<file path="src/rtl/tcu_pulse_meter.sv">
// Pulse meter for a timing-control unit: measures the delay from a ref_clk rising
// edge to the next pulse_in rising edge, and the width of that pulse, in clk_in cycles.
// Optional macro TCU_PULSE_METER_SYNC_EN adds 2-flop input synchronizers.
module tcu_pulse_meter #(
    parameter int CNT_W = 6
) (
    input  logic             clk_in,
    input  logic             reset,
    input  logic             ref_clk,
    input  logic             pulse_in,
    input  logic             arm,
    input  logic             ack,
    output logic [CNT_W-1:0] meas_delay,
    output logic [CNT_W-1:0] meas_width,
    output logic             valid,
    output logic             overflow,
    output logic             busy
);

    typedef enum logic [2:0] {
        IDLE      = 3'd0,
        WAIT_REF  = 3'd1,
        WAIT_RISE = 3'd2,
        WAIT_FALL = 3'd3,
        DONE      = 3'd4
    } state_t;

    localparam logic [CNT_W-1:0] CNT_MAX = '1;
    localparam logic [CNT_W-1:0] CNT_ONE = CNT_W'(1);

    state_t           state;
    state_t           state_next;
    logic             ref_s;
    logic             pulse_s;
    logic             ref_q;
    logic             pulse_q;
    logic             primed;
    logic             ref_rise;
    logic             pulse_rise;
    logic             pulse_fall;
    logic [CNT_W-1:0] cnt;
    logic [CNT_W-1:0] cnt_inc;
    logic             cnt_sat;

    // ------------------------------------------------------------------
    // Input conditioning
    // ------------------------------------------------------------------
`ifdef TCU_PULSE_METER_SYNC_EN
    logic [1:0] ref_sync;
    logic [1:0] pulse_sync;

    // Both inputs see identical latency, so delay and width are unaffected.
    always_ff @(posedge clk_in or negedge reset) begin
        if (!reset) begin
            ref_sync   <= 2'b00;
            pulse_sync <= 2'b00;
        end else begin
            ref_sync   <= {ref_sync[0], ref_clk};
            pulse_sync <= {pulse_sync[0], pulse_in};
        end
    end

    assign ref_s   = ref_sync[1];
    assign pulse_s = pulse_sync[1];
`else
    assign ref_s   = ref_clk;
    assign pulse_s = pulse_in;
`endif

    // ------------------------------------------------------------------
    // Edge detection
    // ------------------------------------------------------------------
    // History flops track the input every cycle, but edges are masked until
    // the first post-reset cycle has loaded real history (no false edge at release).
    // NOTE: sequential state uses non-blocking assignments so every flop
    // samples pre-edge values, independent of statement order.
    always_ff @(posedge clk_in or negedge reset) begin
        if (!reset) begin
            ref_q   <= 1'b0;
            pulse_q <= 1'b0;
            primed  <= 1'b0;
        end else begin
            ref_q   <= ref_s;
            pulse_q <= pulse_s;
            primed  <= 1'b1;
        end
    end

    assign ref_rise   = primed &  ref_s   & ~ref_q;
    assign pulse_rise = primed &  pulse_s & ~pulse_q;
    assign pulse_fall = primed & ~pulse_s &  pulse_q;

    // Saturating increment: the counter sticks at all-ones instead of wrapping.
    assign cnt_sat = (cnt == CNT_MAX);
    assign cnt_inc = cnt_sat ? cnt : cnt + CNT_ONE;

    // ------------------------------------------------------------------
    // FSM: state register
    // ------------------------------------------------------------------
    always_ff @(posedge clk_in or negedge reset) begin
        if (!reset) begin
            state <= IDLE;
        end else begin
            state <= state_next;
        end
    end

    // ------------------------------------------------------------------
    // FSM: next-state logic
    // ------------------------------------------------------------------
    // NOTE: state_next gets a default before the case so no path leaves it
    // unassigned, which would otherwise infer a latch.
    always_comb begin
        state_next = state;
        unique case (state)
            IDLE: begin
                if (arm) state_next = WAIT_REF;
            end
            WAIT_REF: begin
                if (ref_rise) state_next = pulse_rise ? WAIT_FALL : WAIT_RISE;
            end
            WAIT_RISE: begin
                if (pulse_rise) state_next = WAIT_FALL;
            end
            WAIT_FALL: begin
                if (pulse_fall) state_next = DONE;
            end
            DONE: begin
                if (ack) state_next = arm ? WAIT_REF : IDLE;
            end
            default: state_next = IDLE;
        endcase
    end

    // ------------------------------------------------------------------
    // FSM: outputs
    // ------------------------------------------------------------------
    always_comb begin
        valid = 1'b0;
        busy  = 1'b0;
        unique case (state)
            WAIT_REF, WAIT_RISE, WAIT_FALL: busy  = 1'b1;
            DONE:                           valid = 1'b1;
            default: ;
        endcase
    end

    // ------------------------------------------------------------------
    // Measurement datapath
    // ------------------------------------------------------------------
    // Results are written only on the completing transitions, so they hold
    // steady through DONE until the next measurement overwrites them.
    always_ff @(posedge clk_in or negedge reset) begin
        if (!reset) begin
            cnt        <= '0;
            meas_delay <= '0;
            meas_width <= '0;
            overflow   <= 1'b0;
        end else begin
            unique case (state)
                IDLE: begin
                    if (arm) begin
                        cnt      <= '0;
                        overflow <= 1'b0;
                    end
                end
                WAIT_REF: begin
                    if (ref_rise) begin
                        if (pulse_rise) begin
                            meas_delay <= '0;
                            cnt        <= CNT_ONE;
                        end else begin
                            cnt <= '0;
                        end
                    end
                end
                WAIT_RISE: begin
                    // The rise cycle itself counts toward the delay.
                    if (pulse_rise) begin
                        meas_delay <= cnt_inc;
                        cnt        <= CNT_ONE;
                    end else begin
                        cnt <= cnt_inc;
                    end
                    if (cnt_sat) overflow <= 1'b1;
                end
                WAIT_FALL: begin
                    if (pulse_fall) begin
                        meas_width <= cnt;
                    end else if (pulse_s) begin
                        cnt <= cnt_inc;
                        if (cnt_sat) overflow <= 1'b1;
                    end
                end
                DONE: begin
                    if (ack && arm) begin
                        cnt      <= '0;
                        overflow <= 1'b0;
                    end
                end
                default: ;
            endcase
        end
    end

endmodule

</file>
<file path="config.mk">
export PLATFORM = asap7
export DESIGN_NAME = tcu_pulse_meter
export DESIGN_NICKNAME = d
export VERILOG_FILES = /design/src/rtl/tcu_pulse_meter.sv
export SDC_FILE = /design/constraint.sdc
export NUM_CORES = 1
export LEC_CHECK = 0
export BUFFER_PORTS_ARGS = -buffer_cell BUFx3_ASAP7_75t_R
export CORE_ASPECT_RATIO = 1.4
export CORE_MARGIN = 0.5
export CORE_UTILIZATION = 62
export CORNER = BC
export DETAILED_ROUTE_END_ITERATION = 6
export GPL_ROUTABILITY_DRIVEN = 0
export PLACE_DENSITY = 0.95
export REMOVE_ABC_BUFFERS = 1
export SYNTH_ARGS = -nofsm -noshare
export SYNTH_HDL_FRONTEND = slang
export SYNTH_SLANG_ARGS = --single-unit
</file>
<file path="constraint.sdc">
# times in ps, capacitances in fF
create_clock -name clk_in -period 292 [get_ports clk_in]
set_input_delay 14.6 -clock clk_in [delete_from_list [all_inputs] [get_ports clk_in]]
set_output_delay 14.6 -clock clk_in [all_outputs]
set_load 1 [all_outputs]
</file>
* Word-level counts from Yosys, hierarchy flattened
Cells that the tools add are included.
** Operators by class
- $add $sub $neg :: 1
- Bitwise operators :: 9
- Muxes and demuxes :: 29
- Eq/ne operators :: 14
- Reduce and logical (&&, ||, !) cells :: 11
** Operators by type and width (number)
- 6-bit 2-to-1 mux :: 10
- 6-bit case mux with 5 select lines :: 1
- 2-bit != test, second input constant :: 9
- 3-bit 2-to-1 mux :: 5
- 3-bit case mux with 5 select lines :: 1
- 6-bit case mux with 2 select lines :: 1
- 1-bit 2-to-1 mux :: 10
- 5-bit AND reduction :: 2
- 6-bit by 1-bit adder with 6-bit output, second input constant :: 1
- 1-bit bitwise AND :: 6
- 3-bit by 2-bit equality test with 1-bit output, second input constant :: 2
- 6-bit equality test, second input constant :: 1
- 6-bit AND reduction :: 1
- 5-bit nonzero test :: 1
- 1-bit case mux with 4 select lines :: 1
- 4-bit AND reduction :: 1
- 4-bit nonzero test :: 1
- 3-bit by 1-bit equality test with 1-bit output, second input constant :: 1
- 3-bit equality test, second input constant :: 1
- 3-bit zero test :: 1
- 1-bit NOT :: 3
- 3-bit OR reduction :: 1
- 2-bit AND reduction :: 1
- 2-bit nonzero test :: 1
- 1-bit logical AND :: 1
** Word-level totals
- Output and inout port bits :: 15
- Register bits after elaboration :: 25
- Logic and storage cells :: 72
- Input bits :: 6

* Depth between registers and ports, before layout
Gate-level depths: netlist of the first run.
- Depth after elaboration :: 5
- Gate-level depth with buffers :: 7
- Gate-level depth less buffers :: 5

* Worst setup path before layout of the first run
Ideal clock, no wire load.
- Kind :: reg-to-reg
- Start point :: register state[0]
- End point :: register cnt[5]
- Setup slack :: 99.2 ps
- Data arrival time :: 177.0 ps
- Setup time :: 15.8 ps
- Clock period less this slack :: 192.8 ps
- Stages on the path, launching flop included :: 7
- Required time :: 276.2 ps
- Path buffers :: 1
- Cells stage by stage :: DFFASRHQNx1 BUFx3 NAND2x1 OAI22x1 OR4x1 OR3x1 AOI22x1
** On the way
- Cells in the longest elaborated chain, start to end :: 3
- Elaborated cells on any way between the ends :: 13
- Those cells by class :: eq/ne (9); mux (1); reduce/logical (3)
** Ends and longest elaborated chain
- start: declaration :: line 31 : state_t state;
- start signal: assignment :: line 104 : state <= state_next;
- 3-bit equality test (tied with other cells) :: line 160 : unique case (state)
- 5-bit nonzero test (no line) or 2-bit != test (tied branches)
- 6-bit AND reduction (no line)
- end signal: assignment :: line 183 : cnt <= cnt_inc;
- end signal: assignment :: line 191 : cnt <= cnt_inc;
- end: declaration :: line 41 : logic [CNT_W-1:0] cnt;
Parallel ways exist; a longest one is shown, timed or not.
A chain may end at the register's enable or synchronous reset.

* Worst setup path after layout of the first run
- Start point :: register state[0]
- End point :: register meas_width[5]
** On the way
- Cells in the longest elaborated chain, start to end :: 2
** Ends and longest elaborated chain
- 3-bit by 2-bit equality test with 1-bit output :: line 160
- 2-bit AND reduction (no line)
- end signal: assignment :: line 189 : meas_width <= cnt;
- end: declaration :: line 14 : output logic [CNT_W-1:0] meas_width,
No other way between the ends.

==> run summary, run 1 <==
Max transition margin: 0.756
CTS root buf: BUFx2
antenna cell count: 0
fin crit period: 224 ps
placed insts: 238
Die ar.: 46.7 sq um
Synth area leaders: DFFASRHQNx1 (45%), AOI21x1 (6.1%), INVx1 (5.0%)
clock sink total: 25
Power Density: 27,300 nW/um^2
first-pass GRT wire length: 620 um
Hold Path Class: in -> reg
TritonRoute pass-1 iters: 2
maxcap violations: 0
Hold-fix buffers, CTS: 9
CTS H-tree lvls: 1
Floorplan Core Area: 32.8 sq um
number of synthesized register bits: 25
Least-Margin Pin Slew: 78.1 ps
PortBufs: 20
Routed WL: 374 um
Tcrit/Tclk final: 0.768
number of setup buffers added after CTS: 0
First DRT Iteration DRCs: 24
Final Hold Fails: 0
post-DP HPWL: 297 um
TritonCTS clock tree: done
largest net degree at the start of global routing: 26
NetSw: 0.000298 W
power share of the combinational group: 0.568
final setup vio count: 0
crit end category: flop
# resized after CTS: 0
vias: 1,572
die height: 7.89 um
Reg power frac: 0.325
Synth Instances: 147
Total Neg Setup Slack: 0 ps
clock share of power: 0.107
Internal Pwr Total: 0.000411 W
drt via density: 6.26
RSZ-0062 raised after global routing: no
overall routing resource usage: 0.108
site row count: 25
Ys Warns: 1
post-synth top area cell: DFFASRHQNx1
leakage dissipation: 12.0 nW
drt wl/cell: 1.49 um
final std cells w/o fill: 251
status: complete, no violations
IO Pins: 21
Clk Latency, worst-skew pair: 37 ps
clk buf depth: 2
grt ovf: 0
data arrival time of the critical path: 250 ps
detailed-route DRC error count: 0
Final nets: 208
CTS buffer count: 3
crit path kind: reg -> reg
sequential fraction of the synthesis area: 0.451
Die X: 5.92 um
post-synth top area share: 0.451
Post-Syn Area: 21.0 sq um
clk_skew: 3.71 ps
Startpoint Class: flop
worst-path fanout max: 13
synth unique cells: 32
Peak VDD IR: 10.4 mV
vias in the first global route: 1,438
f_max: 4460 MHz
DRT antenna net count: 0
Critical Path RT: 317 ps
share of cells above drive strength 1: 0.289
Worst-path clk slew: 29 ps
Initial Util: 0.640
Switching Share: 0.420
Mean Syn Cell Area: 0.143 sq um
Max Slew Vio Count: 0
Area growth syn-to-layout: 23.7%
==> per-stage QoR <==
| stage | cell area, sq um | worst slack [ps] | util | hold WS [ps] | power, W |
|---|---|---|---|---|---|
| final | 26.0 | 67.8 | 0.792 | 5.70 | 0.000708 |
| after global routing | 26.0 | 63.9 | 0.792 | 3.71 | 0.000730 |
| after CTS | 26.0 | 70.8 | 0.792 | 4.79 | 0.000707 |
| after detailed placement | 24.9 | 73.8 | 0.759 | 15.8 | 0.000631 |
| after global placement | 24.9 | 79.2 | 0.759 | 15.8 | 0.000620 |
| after floorplan | 21.5 | 65.6 | - | -2.30 | 0.000537 |
==> flip-flops by register name, indices dropped and copies added, names as in the netlist <==
name and cells:
cnt 6, meas_delay 6, meas_width 6, overflow 1
primed 1, pulse_q 1, ref_q 1, state 3
==> cell usage after synthesis (all sizes together) <==
master / count
AND5: 8
NAND3: 1
AOI21: 11
NOR2: 9
NOR3: 1
AO21: 7
AOI221: 1
OA21: 6
NAND2: 4
DFFASRHQN: 25
AND3: 2
AND2: 9
INV: 25
OA211: 1
XOR2: 1
OR3: 7
AOI22: 2
TIEHI: 1
OR4: 4
OR2: 3
OAI22: 7
AND4: 2
OAI21: 2
BUF: 6
AO22: 1
AO221: 1
==> path summary, 6_finish.rpt <==
| check | start | to | slack, ps | cells after the start |
|---|---|---|---|---|
| max | state[0]$_DFFE_PN0P_ | meas_width[5]$_DFFE_PN0P_ | 68 | 6 |
| min | ack | state[2]$_DFFE_PN0P_ | 6 | 4 |
| max reg2reg | state[0]$_DFFE_PN0P_ | meas_width[5]$_DFFE_PN0P_ | 68 | 6 |
| min reg2reg | meas_delay[4]$_DFFE_PN0P_ | meas_delay[4]$_DFFE_PN0P_ | 39 | 1 |
| max in group asynchronous | reset | meas_width[1]$_DFFE_PN0P_ | 267 | 3 |
| min in group asynchronous | reset | meas_delay[2]$_DFFE_PN0P_ | 7 | 3 |
==> critical path: stages (launching register included) <==
cell	delay (ps)
DFFASRHQNx1	44
BUFx3	23
INVx2	17
OA211x2	37
OR2x2	22
OR4x1	50
AOI21x1	16
==> power groups by stage <==
stage	combinational, W	sequential [W]	clock [W]
floorplan	0.000297	0.000240	0
global placement	0.000388	0.000232	0
detailed placement	0.000397	0.000234	0
CTS	0.000401	0.000230	0.0000766
global route	0.000418	0.000232	0.0000794
finish	0.000403	0.000230	0.0000757
==> layout make-up <==
cell class	instances	area, sq um
clock buffers	4	0.452
fillers	139	6.81
inverters	25	1.11
multi-input cells	90	9.78
flip-flops and latches	25	9.48
well taps	50	1.46
tie cells	26	1.14
repair buffers	31	2.58
==> layout by cell type, fill, tap and decap left out <==
| cell | synthesis | layout |
|---|---|---|
| XOR2x2 | 1 | 1 |
| AND2x2 | 8 | 8 |
| AND3x1 | 2 | 2 |
| AND2x4 | 1 | 1 |
| INVx1 | 24 | 24 |
| BUFx12 | 0 | 1 |
| OR2x2 | 3 | 3 |
| AO22x1 | 1 | 1 |
| OA211x2 | 1 | 1 |
| NAND3x1 | 1 | 1 |
| NOR3x1 | 1 | 1 |
| DFFASRHQNx1 | 25 | 25 |
| TIEHIx1 | 1 | 26 |
| AOI22x1 | 2 | 2 |
| OR4x1 | 4 | 4 |
| BUFx3 | 1 | 22 |
| INVx2 | 1 | 1 |
| AO221x1 | 1 | 1 |
| OA21x2 | 6 | 6 |
| AOI21x1 | 11 | 11 |
| BUFx2 | 3 | 12 |
| OAI22x1 | 7 | 7 |
| AND4x1 | 2 | 2 |
| OAI21x1 | 2 | 2 |
| NAND2x1 | 3 | 3 |
| AOI221x1 | 1 | 1 |
| OR3x1 | 6 | 6 |
| NOR2x1 | 9 | 9 |
| AND5x1 | 8 | 8 |
| AO21x1 | 7 | 7 |
| OR3x2 | 1 | 1 |
| NAND2x2 | 1 | 1 |
==> routing by layer <==
metal / wire, um / part of all wire / vias up / global-route usage
M4: 30 / 0.080 / 18 / 0.0231
M6: 0 / 0 / 0 / 0
M3: 218 / 0.58 / 105 / 0.257
M5: 11 / 0.029 / 0 / 0.0341
M2: 114 / 0.30 / 858 / 0.204
M7: 0 / 0 / - / 0
M1: - / - / 591 / -
==> logic make-up after synthesis <==
family / synth area share
flip-flops: 0.451
XOR/XNOR: 0.00763
AO/OA/AOI/OAI: 0.221
buffers and inverters: 0.0812
other: 0.00208
AND/OR/NAND/NOR: 0.237
No activity file was read; power rests on OpenSTA's default activity.
==> inputs of run 2 (changes only) <==
--- a/config.mk
+++ b/config.mk
@@ -8,11 +8,11 @@
 export BUFFER_PORTS_ARGS = -buffer_cell BUFx3_ASAP7_75t_R
 export CORE_ASPECT_RATIO = 1.4
 export CORE_MARGIN = 0.5
-export CORE_UTILIZATION = 62
+export CORE_UTILIZATION = 57
 export CORNER = BC
 export DETAILED_ROUTE_END_ITERATION = 6
 export GPL_ROUTABILITY_DRIVEN = 0
-export PLACE_DENSITY = 0.95
+export PLACE_DENSITY = 0.91
 export REMOVE_ABC_BUFFERS = 1
 export SYNTH_ARGS = -nofsm -noshare
 export SYNTH_HDL_FRONTEND = slang
==> constraint.sdc (replaced) <==
# times in ps, capacitances in fF
create_clock -name clk_in -period 210 [get_ports clk_in]
set_input_delay 10.5 -clock clk_in [delete_from_list [all_inputs] [get_ports clk_in]]
set_output_delay 10.5 -clock clk_in [all_outputs]
set_load 1 [all_outputs]
==> run 2 against run 1 <==
Net effect: routed wire length shrank 2.1%; maximum frequency grew 9.8%; sequential cell count is the same; utilization shrank 4.4 points; register-to-register slack lost 62 ps; clock power grew 39%; design area grew 2.5%; sequential power grew 33%; highest routed layer unchanged.
==> run summary, run 2 (synthesized netlist as in run 1, its figures left out) <==
detailed-route DRC error count: 0 (unchanged)
GR Layer Usage M3: 0.210 (was 0.257)
Internal Pwr Total: 0.000595 W (was 0.000411 W)
fin crit period: 204 ps (was 224 ps)
CTS root buf: BUFx2 (unchanged)
Floorplan Core Area: 35.6 sq um (was 32.8 sq um)
Switching Share: 0.413 (was 0.420)
Power Density: 38,100 nW/um^2 (was 27,300 nW/um^2)
CTS buffer count: 3 (unchanged)
largest registers: cnt: 6 flops, meas_delay: 6 flops, meas_width: 6 flops (unchanged)
setup ws final: 5.88 ps (was 67.8 ps)
crit path kind: reg -> reg (unchanged)
Final Hold Fails: 0 (unchanged)
vias in the first global route: 1,445 (was 1,438)
number of setup buffers added after CTS: 0 (unchanged)
crit end category: flop (unchanged)
first-pass GRT wire length: 619 um (was 620 um)
TritonRoute pass-1 iters: 2 (unchanged)
CP peak stage delay: 59 ps (was 50 ps)
post-DP HPWL: 288 um (was 297 um)
Routed WL: 366 um (was 374 um)
clock sink total: 25 (unchanged)
CTS H-tree lvls: 1 (unchanged)
PortBufs: 20 (unchanged)
final std cells w/o fill: 259 (was 251)
M4 usage: 0.0177 (was 0.0231)
M2 global-route usage: 0.216 (was 0.204)
f_max: 4900 MHz (was 4460 MHz)
Final Total Pwr: 0.00101 W (was 0.000708 W)
die height: 8.18 um (was 7.89 um)
Clk Latency, worst-skew pair: 37 ps (about the same)
IO Pins: 21 (unchanged)
CP max-delay cell: DFFASRHQNx1 (was OR4x1)
Die X: 6.13 um (was 5.92 um)
data arrival time of the critical path: 228 ps (was 250 ps)
drt wl/cell: 1.41 um (was 1.49 um)
worst-path cell chain: BUFx3 -> NAND2x1 -> OAI22x1 -> OR4x1 -> OR3x1 -> AOI22x1 (was BUFx3 -> INVx2 -> OA211x2 -> OR2x2 -> OR4x1 -> AOI21x1)
Startpoint Class: flop (unchanged)
status: complete, no violations (unchanged)
largest net degree at the start of global routing: 26 (unchanged)
leakage dissipation: 12.7 nW (was 12.0 nW)
power share of the combinational group: 0.594 (was 0.568)
Max transition margin: 0.756 (about the same)
worst-path fanout max: 9 (was 13)
clk buf depth: 2 (unchanged)
Peak VDD IR: 12.3 mV (was 10.4 mV)
overall routing resource usage: 0.0985 (was 0.108)
vias: 1,607 (was 1,572)
grt ovf: 0 (unchanged)
antenna cell count: 0 (unchanged)
clk_skew: 3.50 ps (was 3.71 ps)
Hold Path Class: in -> async (was in -> reg)
gr busiest metal: M2 (was M3)
share of cells above drive strength 1: 0.314 (was 0.289)
placed insts: 246 (was 238)
Worst-path clk slew: 31 ps (was 29 ps)
Least-Margin Pin Slew: 78.0 ps (was 78.1 ps)
DRT antenna net count: 0 (unchanged)
Reg power frac: 0.302 (was 0.325)
RSZ-0062 raised after global routing: no (unchanged)
worst slack, placed: 8.58 ps (was 73.8 ps)
First DRT Iteration DRCs: 19 (was 24)
drt via density: 6.20 (was 6.26)
Initial Util: 0.590 (was 0.640)
Die ar.: 50.2 sq um (was 46.7 sq um)
maxcap violations: 0 (unchanged)
most frequent cells in the layout: BUFx3 (27), TIEHIx1 (26), DFFASRHQNx1 (25) (was TIEHIx1 (26), DFFASRHQNx1 (25), INVx1 (24))
final setup vio count: 0 (unchanged)
Final nets: 214 (was 208)
most common cell after layout, fill and taps aside: BUFx3 (was TIEHIx1)
clock share of power: 0.104 (was 0.107)
Area growth syn-to-layout: 26.9% (was 23.7%)
Critical Path RT: 234 ps (was 317 ps)
Tcrit/Tclk final: 0.972 (was 0.768)
site row count: 26 (was 25)
NetSw: 0.000419 W (was 0.000298 W)
Max Slew Vio Count: 0 (unchanged)
TritonCTS clock tree: done (unchanged)
[run 2: area by class of cell]
cell class / count / area, sq um
clock buffer: 4 / 0.452
sequential: 25 / 9.48
fill: 160 / 8.98
inverter: 25 / 1.11
multi-input combinational: 90 / 9.80
timing repair buffer: 37 / 3.16
tap: 52 / 1.52
tie: 26 / 1.14
[run 2: path summary, 6_finish.rpt]
path                                                 from                         to  slack, ps  cells past startpoint
worst min register to register  meas_delay[2]$_DFFE_PN0P_  meas_delay[2]$_DFFE_PN0P_         39                      1
worst max-delay path                 state[0]$_DFFE_PN0P_         cnt[5]$_DFFE_PN0P_          6                      6
max in group asynchronous                           reset       state[2]$_DFFE_PN0P_        189                      3
worst min-delay path                                reset  meas_delay[5]$_DFFE_PN0P_        0.9                      3
min in group clk_in                                   ack       state[2]$_DFFE_PN0P_          1                      4
worst max register to register       state[0]$_DFFE_PN0P_         cnt[5]$_DFFE_PN0P_          6                      6
[run 2: power by group through the flow]
stage	clock network [W]	logic, W	registers, W
final	0.000105	0.000603	0.000306
after global routing	0.000110	0.000622	0.000310
after CTS	0.000106	0.000599	0.000307
after detailed placement	0	0.000593	0.000312
after global placement	0	0.000583	0.000310
after floorplan	0	0.000413	0.000333
[run 2: stage by stage]
stage	TNS [ps]	utilization	cell area (sq um)	hold WS (ps)
6_report	0	0.748	26.7	0.889
5_1_grt	0	0.748	26.7	0.477
4_1_cts	0	0.748	26.6	0.513
3_5_place_dp	0	0.716	25.5	11.6
3_3_place_gp	0	0.716	25.5	11.5
2_1_floorplan	-123	-	21.5	-6.40
[run 2: per-layer routing]
layer | part of all wire | routed length, um
M7 | 0 | 0
M6 | 0 | 0
M5 | 0.036 | 13
M4 | 0.087 | 32
M3 | 0.56 | 206
M2 | 0.31 | 114
[run 2: critical path: cells and delay by family (launching register included)]
kind                   cells  cell delay, ps
buffers and inverters      1              27
DFF                        1              59
and+or+nand+nor            3              80
AOI/OAI and AO/OA          2              24
[run 2: what timing repair did]
item                       4_1_cts  5_1_grt
setup endpoints to repair        0        7
resized for setup                0        1
hold buffers                     9        0
hold endpoints to repair        28        0
==> inputs of run 3 (changes only) <==
--- a/config.mk
+++ b/config.mk
@@ -5,14 +5,17 @@
 export SDC_FILE = /design/constraint.sdc
 export NUM_CORES = 1
 export LEC_CHECK = 0
+export ABC_AREA = 1
 export BUFFER_PORTS_ARGS = -buffer_cell BUFx3_ASAP7_75t_R
+export CELL_PAD_IN_SITES_DETAIL_PLACEMENT = 0
+export CELL_PAD_IN_SITES_GLOBAL_PLACEMENT = 1
 export CORE_ASPECT_RATIO = 1.4
 export CORE_MARGIN = 0.5
-export CORE_UTILIZATION = 57
+export CORE_UTILIZATION = 47
 export CORNER = BC
 export DETAILED_ROUTE_END_ITERATION = 6
 export GPL_ROUTABILITY_DRIVEN = 0
-export PLACE_DENSITY = 0.91
+export PLACE_DENSITY = 0.93
 export REMOVE_ABC_BUFFERS = 1
 export SYNTH_ARGS = -nofsm -noshare
 export SYNTH_HDL_FRONTEND = slang
==> run 3 against run 2 <==
Net effect: hold slack gained 3.5 ps; non-clock buffer count increased by 3; global-route usage fell by 1.3 points; highest routed layer unchanged.
==> run summary, run 3 <==
Max Slew Vio Count: 0 (unchanged)
most frequent CP cell: NAND2x1
Die X: 7.10 um (was 6.13 um)
final setup vio count: 0 (unchanged)
TritonRoute pass-1 iters: 2 (unchanged)
Synth Instances: 184 (was 147)
overall routing resource usage: 0.0858 (was 0.0985)
Clk Latency, worst-skew pair: 37 ps (about the same)
largest net degree at the start of global routing: 26 (unchanged)
Mean Syn Cell Area: 0.133 sq um (was 0.143 sq um)
vias: 1,659 (was 1,607)
fin crit period: 198 ps (was 204 ps)
Initial Util: 0.483 (was 0.590)
drt wl/cell: 1.34 um (was 1.41 um)
share of cells above drive strength 1: 0.221 (was 0.314)
number of synthesized register bits: 25 (unchanged)
final std cells w/o fill: 311 (was 259)
synth unique cells: 23 (was 32)
Max transition margin: 0.742 (was 0.756)
CP peak stage delay: 65 ps (was 59 ps)
crit end category: flop (unchanged)
Commonest cells post-synth: NAND2x1 (32), INVx1 (29), NOR2x1 (28), OAI21x1 (28), DFFASRHQNx1 (25) (was DFFASRHQNx1 (25), INVx1 (24), AOI21x1 (11))
Hold Path Class: in -> async (unchanged)
Least-Margin Pin Slew: 82.5 ps (was 78.0 ps)
Area growth syn-to-layout: 24.8% (was 26.9%)
Tcrit/Tclk final: 0.941 (was 0.972)
RSZ-0062 raised after global routing: no (unchanged)
FFs w/ async S/R, synth: 1.00 (unchanged)
leakage dissipation: 15.2 nW (was 12.7 nW)
vias in the first global route: 1,644 (was 1,445)
Floorplan Core Area: 50.6 sq um (was 35.6 sq um)
number of setup buffers added after CTS: 0 (unchanged)
antenna cell count: 0 (unchanged)
post-DP HPWL: 336 um (was 288 um)
post-synth top area share: 0.388 (was 0.451)
IO Pins: 21 (unchanged)
most common cell in the netlist: NAND2x1 (was DFFASRHQNx1)
Startpoint Class: flop (unchanged)
CP max-delay cell: DFFASRHQNx1 (unchanged)
placed insts: 298 (was 246)
site row count: 31 (was 26)
largest registers: cnt: 6 flops, meas_delay: 6 flops, meas_width: 6 flops (unchanged)
worst-path cell chain: INVx2 -> NAND2x1 -> NOR2x1 -> NAND2x1 -> NAND2x1 -> OAI21x1 -> NAND2x1 (was BUFx3 -> NAND2x1 -> OAI22x1 -> OR4x1 -> OR3x1 -> AOI22x1)
post-synth top area cell: DFFASRHQNx1 (unchanged)
Synth area leaders: DFFASRHQNx1 (39%), OAI21x1 (13%), NAND2x1 (11%) (was DFFASRHQNx1 (45%), AOI21x1 (6.1%), INVx1 (5.0%))
data arrival time of the critical path: 221 ps (was 228 ps)
clk buf depth: 2 (unchanged)
CP Buf/Inv Count: 1 (unchanged)
Peak VDD IR: 5.49 mV (was 12.3 mV)
drt via density: 5.33 (was 6.20)
First DRT Iteration DRCs: 16 (was 19)
Final nets: 256 (was 214)
crit path kind: reg -> reg (unchanged)
status: complete, no violations (unchanged)
worst-path fanout max: 6 (was 9)
Worst-path clk slew: 30 ps (was 31 ps)
CTS root buf: BUFx2 (unchanged)
family with the most delay on the worst path: simple AND/OR/NAND/NOR gates (unchanged)
detailed-route DRC error count: 0 (unchanged)
Power Density: 26,800 nW/um^2 (was 38,100 nW/um^2)
Core Util, Final: 0.603 (was 0.748)
sequential fraction of the synthesis area: 0.388 (was 0.451)
TritonCTS clock tree: done (unchanged)
Final Hold Fails: 0 (unchanged)
Main synth FF type: DFFASRHQNx1 (unchanged)
worst slack, placed: 19.0 ps (was 8.58 ps)
Routed WL: 416 um (was 366 um)
most common cell after layout, fill and taps aside: NAND2x1 (was BUFx3)
grt ovf: 0 (unchanged)
DRT antenna net count: 0 (unchanged)
f_max: 5060 MHz (was 4900 MHz)
Critical Path RT: 234 ps (about the same)
Die ar.: 67.6 sq um (was 50.2 sq um)
Ys Warns: 1 (unchanged)
die height: 9.53 um (was 8.18 um)
Total Neg Setup Slack: 0 ps (unchanged)
final-layout fill cell count: 294 (was 160)
first-pass GRT wire length: 715 um (was 619 um)
clock sink total: 25 (unchanged)
clk_skew: 3.74 ps (was 3.50 ps)
Post-Syn Area: 24.5 sq um (was 21.0 sq um)
CTS H-tree lvls: 1 (unchanged)
maxcap violations: 0 (unchanged)
area taken by multi-input logic gates: 13.0 sq um (was 9.80 sq um)
PortBufs: 20 (unchanged)
most frequent cells in the layout: NAND2x1 (32), BUFx3 (31), INVx1 (29) (was BUFx3 (27), TIEHIx1 (26), DFFASRHQNx1 (25))
CTS buffer count: 3 (unchanged)
sequential cell area: 9.48 sq um (unchanged)
setup ws final: 12.4 ps (was 5.88 ps)
run 3: cell count changes in the layout (fill, tap and decap cells not counted), sizes merged, moves of 6 or more:
cell,before,now
OAI21,2,28
INV,25,32
OR3,7,0
AND2,9,1
AND5,8,0
NOR2,9,29
OAI22,7,1
AOI21,11,3
NAND2,4,34
run 3: path summary, 6_finish.rpt:
path / startpoint / to / slack, ps / cells past startpoint
min in group clk_in: ref_clk / ref_q$_DFF_PN0_ / 7 / 4
max: state[1]$_DFFE_PN0P_ / cnt[0]$_DFFE_PN0P_ / 12 / 7
max reg2reg: state[1]$_DFFE_PN0P_ / cnt[0]$_DFFE_PN0P_ / 12 / 7
min: reset / state[0]$_DFFE_PN0P_ / 4 / 3
min reg2reg: meas_delay[0]$_DFFE_PN0P_ / meas_delay[0]$_DFFE_PN0P_ / 39 / 1
max in group asynchronous: reset / cnt[5]$_DFFE_PN0P_ / 186 / 3
run 3: cell families after synthesis:
family	after synthesis	synth area share
buffers and inverters	36	0.0805
xor gates and xnor gates	2	0.0131
AOI/OAI and AO/OA	43	0.194
and+or+nand+nor	77	0.323
other	1	0.00179
DFF	25	0.388
run 3: cell type report:
| cell class | instances | area share |
|---|---|---|
| clock buffers | 4 | 0.00956 |
| inverters | 32 | 0.0483 |
| multi-input cells | 122 | 0.425 |
| flip-flops and latches | 25 | 0.311 |
| well taps | 62 | 0.0592 |
| tie cells | 26 | 0.0373 |
| repair buffers | 40 | 0.110 |
run 3: per-layer routing:
layer  global-route usage  routed length, um
M7                      0                  0
M6                      0                  0
M5                 0.0263                 13
M4                 0.0119                 15
M3                  0.208                249
M2                  0.164                138
run 3: per-stage QoR:
step | instance area (sq um) | hold slack [ps] | total power, W
after floorplan | 25.0 | -6.40 | 0.000624
after global placement | 29.6 | 13.1 | 0.000736
after detailed placement | 29.6 | 13.7 | 0.000740
after CTS | 30.5 | 4.47 | 0.000823
after global routing | 30.5 | 5.01 | 0.000852
final | 30.5 | 4.43 | 0.000818
run 3: tightest hold or removal path, stage by stage:
cell	delay, ps
BUFx2	10
BUFx3	11
BUFx2	39
run 3: timing repair:
item / CTS / global route
hold buffers: 9 / 0
endpoints found under the hold margin: 28 / 0
setup endpoints to repair: 0 / 0
gates resized for setup: 0 / 0
run 3: where the power goes:
part	internal [W]	total, W	switching [W]
registers	0.000191	0.000233	0.0000425
logic	0.000199	0.000506	0.000307
clock network	0.0000256	0.0000782	0.0000526
